===== src/rtl/dmem_arbiter.sv =====
// Data-memory arbiter: CPU MEM stage vs. DMA, zero-wait grants, locked DMA bursts.
// Optional DMA anti-starvation counter enabled by defining DMEM_ARB_STARVE_EN.
module dmem_arbiter #(
  parameter int unsigned DATA_W       = 32,
  parameter int unsigned ADDR_W       = 32,
  parameter int unsigned STARVE_LIMIT = 8
) (
  input  logic              clk_i,
  input  logic              rst_i,
  input  logic              cpu_req_i,
  input  logic              cpu_we_i,
  input  logic [ADDR_W-1:0] cpu_addr_i,
  input  logic [DATA_W-1:0] cpu_wdata_i,
  output logic              cpu_ack_o,
  output logic              cpu_stall_o,
  output logic [DATA_W-1:0] cpu_rdata_o,
  input  logic              dma_req_i,
  input  logic              dma_we_i,
  input  logic              dma_lock_i,
  input  logic [ADDR_W-1:0] dma_addr_i,
  input  logic [DATA_W-1:0] dma_wdata_i,
  output logic              dma_ack_o,
  output logic [DATA_W-1:0] dma_rdata_o,
  output logic              mem_rd_o,
  output logic              mem_wr_o,
  output logic [ADDR_W-1:0] mem_addr_o,
  output logic [DATA_W-1:0] mem_wdata_o,
  input  logic [DATA_W-1:0] mem_rdata_i
);

  typedef enum logic [1:0] {StIdle, StCpu, StDma, StDmaLock} state_e;

  state_e state_q, state_d;
  logic   cpu_gnt, dma_gnt, force_dma;

`ifdef DMEM_ARB_STARVE_EN
  localparam logic [7:0] Limit = 8'(STARVE_LIMIT);

  logic [7:0] starve_q, starve_d;

  always_comb begin
    starve_d = starve_q;
    if (dma_gnt) begin
      starve_d = 8'd0;
    end else if (dma_req_i && !rst_i && (starve_q != Limit)) begin
      starve_d = starve_q + 8'd1;
    end
  end

  always_ff @(posedge clk_i or posedge rst_i) begin
    if (rst_i) begin
      starve_q <= 8'd0;
    end else begin
      starve_q <= starve_d;
    end
  end

  assign force_dma = dma_req_i && (starve_q == Limit);
`else
  assign force_dma = 1'b0;
`endif

  always_ff @(posedge clk_i or posedge rst_i) begin
    if (rst_i) begin
      state_q <= StIdle;
    end else begin
      state_q <= state_d;
    end
  end

  // Grant decision; reset masks every grant so all outputs fall to 0 immediately.
  always_comb begin
    cpu_gnt = 1'b0;
    dma_gnt = 1'b0;
    if (!rst_i) begin
      if ((state_q == StDmaLock) && dma_req_i && dma_lock_i) begin
        dma_gnt = 1'b1;
      end else if (force_dma) begin
        dma_gnt = 1'b1;
      end else if (cpu_req_i) begin
        cpu_gnt = 1'b1;
      end else if (dma_req_i) begin
        dma_gnt = 1'b1;
      end
    end
  end

  always_comb begin
    state_d = StIdle;
    if (cpu_gnt) begin
      state_d = StCpu;
    end else if (dma_gnt) begin
      state_d = dma_lock_i ? StDmaLock : StDma;
    end
  end

  always_comb begin
    cpu_ack_o   = cpu_gnt;
    dma_ack_o   = dma_gnt;
    cpu_stall_o = cpu_req_i && !cpu_gnt && !rst_i;
    cpu_rdata_o = '0;
    dma_rdata_o = '0;
    mem_rd_o    = 1'b0;
    mem_wr_o    = 1'b0;
    mem_addr_o  = '0;
    mem_wdata_o = '0;
    if (cpu_gnt) begin
      mem_rd_o    = !cpu_we_i;
      mem_wr_o    = cpu_we_i;
      mem_addr_o  = cpu_addr_i;
      mem_wdata_o = cpu_wdata_i;
      if (!cpu_we_i) begin
        cpu_rdata_o = mem_rdata_i;
      end
    end else if (dma_gnt) begin
      mem_rd_o    = !dma_we_i;
      mem_wr_o    = dma_we_i;
      mem_addr_o  = dma_addr_i;
      mem_wdata_o = dma_wdata_i;
      if (!dma_we_i) begin
        dma_rdata_o = mem_rdata_i;
      end
    end
  end

endmodule


===== config.mk =====
export PLATFORM = ihp-sg13g2
export DESIGN_NAME = dmem_arbiter
export DESIGN_NICKNAME = d
export VERILOG_FILES = /design/src/rtl/dmem_arbiter.sv
export SDC_FILE = /design/constraint.sdc
export NUM_CORES = 1
export LEC_CHECK = 0
export BUFFER_PORTS_ARGS = -buffer_cell sg13g2_buf_2
export CORE_UTILIZATION = 30
export CTS_CLUSTER_SIZE = 5
export DETAILED_ROUTE_END_ITERATION = 6
export PLACE_DENSITY_LB_ADDON = 0.1
export SYNTH_ARGS = -nofsm -noshare
export SYNTH_HDL_FRONTEND = slang
export SYNTH_SLANG_ARGS = --single-unit

===== constraint.sdc =====
create_clock -name clk_i -period 0.9 [get_ports clk_i]
set_clock_uncertainty 0.05 [all_clocks]
set_input_delay 0.135 -clock clk_i [delete_from_list [all_inputs] [get_ports clk_i]]
set_output_delay 0.135 -clock clk_i [all_outputs]
set_load 0.005 [all_outputs]

==> results.cfg, run 1 <==
[sta]
final_period_minus_worst_setup_slack_ps = 1210
setup_violations = 133
timing_worst_slew_pin_value_ps = 232
fmax_mhz = 823
drv_fanout = 0
report.final.hold_viol_count = 0
setup_ws_ps = -315
fin_crit_sh = 1.35
final_max_slew_viol_count = 0
setup_repair_after_global_routing_missed_its_margin = true
slew_headroom = 0.907

[setup_path]
critPathMostFrequentCell = buf_2
critPathRequiredTime_ps = 710
worst-path-stages = 6
worst_r2r_path_depth = 4
critical_path_class = reg2out
cp_slowest_cell = a21o_2
cp_bufs_invs = 3
start_kind = flip-flop
worstPathCellList = nand3_1 -> a21o_2 -> buf_2 -> buf_4 -> nor3_2 -> buf_2
crit_path_max_fanout = 6
timing.critical_path.slowest_cell_delay_ps = 190
largest_delay_share_family_worst_path = buffers and inverters
worstSetupEndpointType = output pin
data_arrival_at_the_endpoint_of_the_critical_path_ps = 1030

[clocking]
worst_setup_hold_path_clk_slew_ps = 20
tritoncts.num_buffers = 3
ctsHtreeMaxLevel = 1
cts_tree = done
worstSkewPairLatency_ps = 150
clock_tree.root_cell = buf_4
cts_buffer_depth = 2
cts.sink_count = 2

[die]
rows = 26
tap-cell-count = 0
die_height_um = 137
die-area_um2 = 18800
placeableCoreArea_um2 = 10000
die_w_um = 137
initial_util = 0.313
floorplan.io_pins = 300

[drt]
routedWlPerCell_um = 23.8
detail-route-antenna-nets = 0
route.detailed.drc = 0
firstDrtPassIters = 4
vias_per_cell = 4.72
detailroute.via_count = 3180
drt_wl_total_um = 16100
drt_iter0_markers = 173

[synthesis]
avgSynthCellArea_um2 = 9.18
yosysWarnings = 1
synth_sequential_area_ratio = 0.0313
synthesis.area_um2 = 3130
combinational_family_with_the_most_area_after_synthesis = simple AND/OR/NAND/NOR gates
synthDistinctLibCells = 21
netlist_instances = 341
flop_and_latch_count_out_of_synthesis = 2
yosys.area_share.xor_xnor = 0
synth-compound-area-share = 0.198
yosys-mux-area-fraction = 0
synthesis.nets = 508
synth_simple_gate_area_frac = 0.435

[global_route]
overflow = 0
grt_max_degree = 9
antenna_violations_before_repair = 0
grt_usage = 0.108
first_global_vias = 3105
grt_pass1_wl_um = 22900

[run_status]
violations = setup timing
outcome = finished, violations left

[place]
placedInstanceArea_um2 = 6020
gpl.final_weighted_congestion = 0.628
dpl.hpwl_um = 14500
dpl_worst_slack_ps = -324
place.port_buffers = 299

[power_and_ir_drop]
totalPowerFinal_mw = 1.11
worst_ir_drop_vdd_v = 0.00119
power_density_nw_per_um2 = 176
leakage_nw = 279

[cells_and_area]
drive_above_1_share = 0.583
biggestRegsByFlops = state_q x2
nNetsFinal = 843
antennaDiodeCount = 0
number_of_flip_flops_in_the_largest_register = 2
postLayoutCoreUtil = 0.632
registers.top_by_ff_count = state_q
fillers = 603
sequential_cell_area_um2 = 98.0
multi_input_comb_area_um2 = 2020
syn2layout_area_growth_pct = 102
layout.cell_area.non_filler_um2 = 6320

[min_path]
hold_path_class = in2reg
hold_path_depth = 3

[flow_run]
max-cap-violations = 0
synth_stat cells:
master / count / area share
nor2b_2: 1 / 0.0041
nor2_2: 29 / 0.10
nand3b_1: 1 / 0.0041
a21oi_1: 1 / 0.0029
nor3_2: 9 / 0.047
nand2b_1: 1 / 0.0029
buf_16: 3 / 0.043
buf_8: 5 / 0.038
a21o_1: 1 / 0.0041
nor2_1: 4 / 0.0093
nand3_1: 66 / 0.19
nor2b_1: 1 / 0.0029
inv_1: 99 / 0.17
buf_4: 5 / 0.023
o21ai_1: 66 / 0.19
and2_1: 1 / 0.0029
dfrbpq_1: 2 / 0.031
buf_2: 13 / 0.038
nand4_1: 1 / 0.0035
buf_1: 9 / 0.021
nor3_1: 23 / 0.067
per-stage QoR:
step	cells	hold slack (ps)	TNS, ps
floorplan	341	141	0
global placement	667	261	-17630
detailed placement	668	262	-21490
CTS	671	104	-34930
global route	674	116	-44320
finish	674	111	-35580
cell families after synthesis:
kind of cell / count (synthesis)
flops: 2
buf+inv: 134
simple gates: 137
compound gates: 68
final timing paths:
| kind | endpoint | slack (ps) | startpoint |
|---|---|---|---|
| min | state_q[0] | 110 | cpu_req_i |
| max reg2reg | state_q[1] | 160 | state_q[0] |
| min reg2reg | state_q[1] | 460 | state_q[0] |
| max | dma_rdata_o[22] | -310 | state_q[0] |
| max in group asynchronous | state_q[0] | 540 | rst_i |
| min in group asynchronous | state_q[1] | 240 | rst_i |
final cells by class:
class	count	area share
Multi-Input combinational cell	205	0.319
Clock buffer	3	0.00689
Inverter	99	0.0856
Timing Repair Buffer	365	0.573
Sequential cell	2	0.0155
what timing repair did:
item | in CTS | in global routing
setup endpoints to repair | 133 | 133
hold buffers | 0 | 0
pin swaps | 4 | 5
gates resized for setup | 27 | 10
gates cloned | 0 | 0
setup buffers | 1 | 4
power by group:
group / internal (mW) / total (mW) / switching [mW]
Sequential: 0.125 / 0.127 / 0.00154
Combinational: 0.463 / 0.823 / 0.360
Clock: 0.121 / 0.164 / 0.0429
layout by cell type, fill, tap and decap left out, drive strengths merged:
master / Yosys / layout
nor3: 32 / 32
nand3b: 1 / 1
nor2b: 2 / 2
a21oi: 1 / 1
nand4: 1 / 1
and2: 1 / 1
a21o: 1 / 1
nor2: 33 / 33
nand3: 66 / 66
buf: 35 / 368
nand2b: 1 / 1
o21ai: 66 / 66
inv: 99 / 99
dfrbpq: 2 / 2
worst register-to-register path, stage by stage, from the launching register on:
cell and delay, ps:
dfrbpq_1 180, nand3_1 100, a21o_2 190, buf_1 80
inv_2 30
per-layer routing:
layer / GRT usage / share of wire / wire (µm) / vias up
Metal1: - / - / - / 1729
Metal2: 0.283 / 0.54 / 8730 / 1400
Metal3: 0.164 / 0.44 / 7060 / 51
Metal4: 0 / 0.016 / 264 / 0
Metal5: 0 / 0 / 0 / -
Note: power is estimated with default switching activity, not from simulation.
==> run 2: changes to the inputs <==
--- a/config.mk
+++ b/config.mk
@@ -5,11 +5,14 @@
 export SDC_FILE = /design/constraint.sdc
 export NUM_CORES = 1
 export LEC_CHECK = 0
+export ABC_CLOCK_PERIOD_IN_PS = 900
 export BUFFER_PORTS_ARGS = -buffer_cell sg13g2_buf_2
 export CORE_UTILIZATION = 30
 export CTS_CLUSTER_SIZE = 5
 export DETAILED_ROUTE_END_ITERATION = 6
 export PLACE_DENSITY_LB_ADDON = 0.1
+export SKIP_CTS_REPAIR_TIMING = 1
 export SYNTH_ARGS = -nofsm -noshare
 export SYNTH_HDL_FRONTEND = slang
 export SYNTH_SLANG_ARGS = --single-unit
+export TNS_END_PERCENT = 30
==> results.cfg, run 2 (synthesis results as in run 1) <==
[place]
numPlacedInstances = 668
place.port_buffers = 299
gpl.final_weighted_congestion = 0.628
dpl.hpwl_um = 14500

[drt]
route.detailed.drc = 0
detailroute.via_count = 3178
drt_wl_total_um = 15900
vias_per_cell = 4.73
detail-route-antenna-nets = 0
metal2Wirelength_um = 8520
firstDrtPassIters = 6
detailroute.wirelength.metal3_um = 7040
routedWlPerCell_um = 23.7
drt_iter0_markers = 193
metal4RoutedLength_um = 382

[setup_path]
r2r_end = state_q[1]
worstSetupEndpointType = output pin
timing.critical_path.to = mem_addr_o[7]
critPathLaunch = state_q[1]
start_kind = flip-flop
data_arrival_at_the_endpoint_of_the_critical_path_ps = 1050
timing.reg2reg.setup_slack_ps = 220
worst_r2r_path_depth = 3
critical_path_class = reg2out
crit-reg2reg-launch = state_q[1]
critPathRequiredTime_ps = 710
critPathMostFrequentCell = buf_4
worstPathCellList = nand3_1 -> a21o_2 -> buf_4 -> buf_4 -> o21ai_1 -> buf_2
cp_slowest_cell = dfrbpq_1
timing.critical_path.slowest_cell_delay_ps = 180
crit_path_max_fanout = 7

[cells_and_area]
final_cell_mix = buf_2, inv_1, nand3_1, o21ai_1, nor2_2
biggestRegsByFlops = state_q x2
number_of_flip_flops_in_the_largest_register = 2
syn2layout_area_growth_pct = 99.5
drive_above_1_share = 0.580
nNetsFinal = 841
final_common_cell = buf_2
registers.top_by_ff_count = state_q
final-instance-count-excl-fill = 672
fillers = 607
antennaDiodeCount = 0

[sta]
setup_repair_after_global_routing_missed_its_margin = true
setup_ws_ps = -331
final_max_slew_viol_count = 0
final_period_minus_worst_setup_slack_ps = 1230
slew_headroom = 0.910
drv_fanout = 0
fmax_mhz = 813
report.final.hold_viol_count = 0
timing_worst_slew_pin_value_ps = 227
setup_violations = 133
fin_crit_sh = 1.37
hold_slack_ps = 115
setup-tns-final_ps = -35630

[clocking]
cts_tree = done
tritoncts.num_buffers = 3
worstSkewPairLatency_ps = 150
worst_setup_hold_path_clk_slew_ps = 30
clock_tree.root_cell = buf_4
cts.sink_count = 2
ctsHtreeMaxLevel = 1
cts_buffer_depth = 2

[die]
die_w_um = 137
tap-cell-count = 0
rows = 26
die_height_um = 137
placeableCoreArea_um2 = 10000
die-area_um2 = 18800
floorplan.io_pins = 300
initial_util = 0.313

[global_route]
first_global_vias = 3112
grt_usage = 0.107
overflow = 0
antenna_violations_before_repair = 0
grt_pass1_wl_um = 22800
grt_max_degree = 9

[power_and_ir_drop]
worst_ir_drop_vdd_v = 0.00131
power_density_nw_per_um2 = 177
leakage_nw = 283

[min_path]
hold_path_class = in2reg

[flow_run]
max-cap-violations = 0

[run_status]
violations = setup timing
outcome = finished, violations left
[run 2: cell types whose count changed in the layout (fill, tap and decap cells not counted), sizes merged]
cell  previous run  this run
buf            368       366
[run 2: metrics by stage]
| step | power (mW) | worst slack, ps | util | area, µm² |
|---|---|---|---|---|
| 2_1_floorplan | 0.433 | 30.9 | - | 3130 |
| 3_3_place_gp | 0.898 | -167 | 0.601 | 6010 |
| 3_5_place_dp | 0.914 | -324 | 0.602 | 6020 |
| 4_1_cts | 1.08 | -361 | 0.606 | 6060 |
| 5_1_grt | 1.19 | -395 | 0.624 | 6240 |
| 6_report | 1.10 | -331 | 0.624 | 6240 |
[run 2: metal layers]
metal,GRT usage,share of wire
Metal3,0.164,0.44
Metal5,0,0
Metal2,0.280,0.53
Metal4,0,0.024
[run 2: area by class of cell]
cell class	instances	area (µm²)	area share
Multi-Input combinational cell	205	2010	0.321
Clock buffer	3	43.5	0.00697
Timing Repair Buffer	363	3560	0.570
Sequential cell	2	98.0	0.0157
Inverter	99	539	0.0863
[run 2: how the worst min path moves through the flow]
stage                     startpoint         end  slack, ps  cells past startpoint
after floorplan                rst_i  state_q[0]        140                      1
after global placement     cpu_req_i  state_q[0]        260                      3
after detailed placement   cpu_req_i  state_q[0]        260                      3
after CTS                  cpu_req_i  state_q[0]        100                      3
after global routing       cpu_req_i  state_q[0]        120                      3
final                      cpu_req_i  state_q[0]        110                      3
[run 2: where the power goes]
| group | switching, mW | internal, mW |
|---|---|---|
| Clock | 0.0446 | 0.121 |
| Combinational | 0.357 | 0.456 |
| Sequential | 0.00150 | 0.125 |
| Total | 0.403 | 0.702 |
[run 2: worst max-delay path, delay by kind of cell (launching register included)]
family                 cells  cell delay [ps]
AO/OA/AOI/OAI              2              300
buffers and inverters      3              300
flip-flops                 1              180
AND/OR/NAND/NOR            1              100
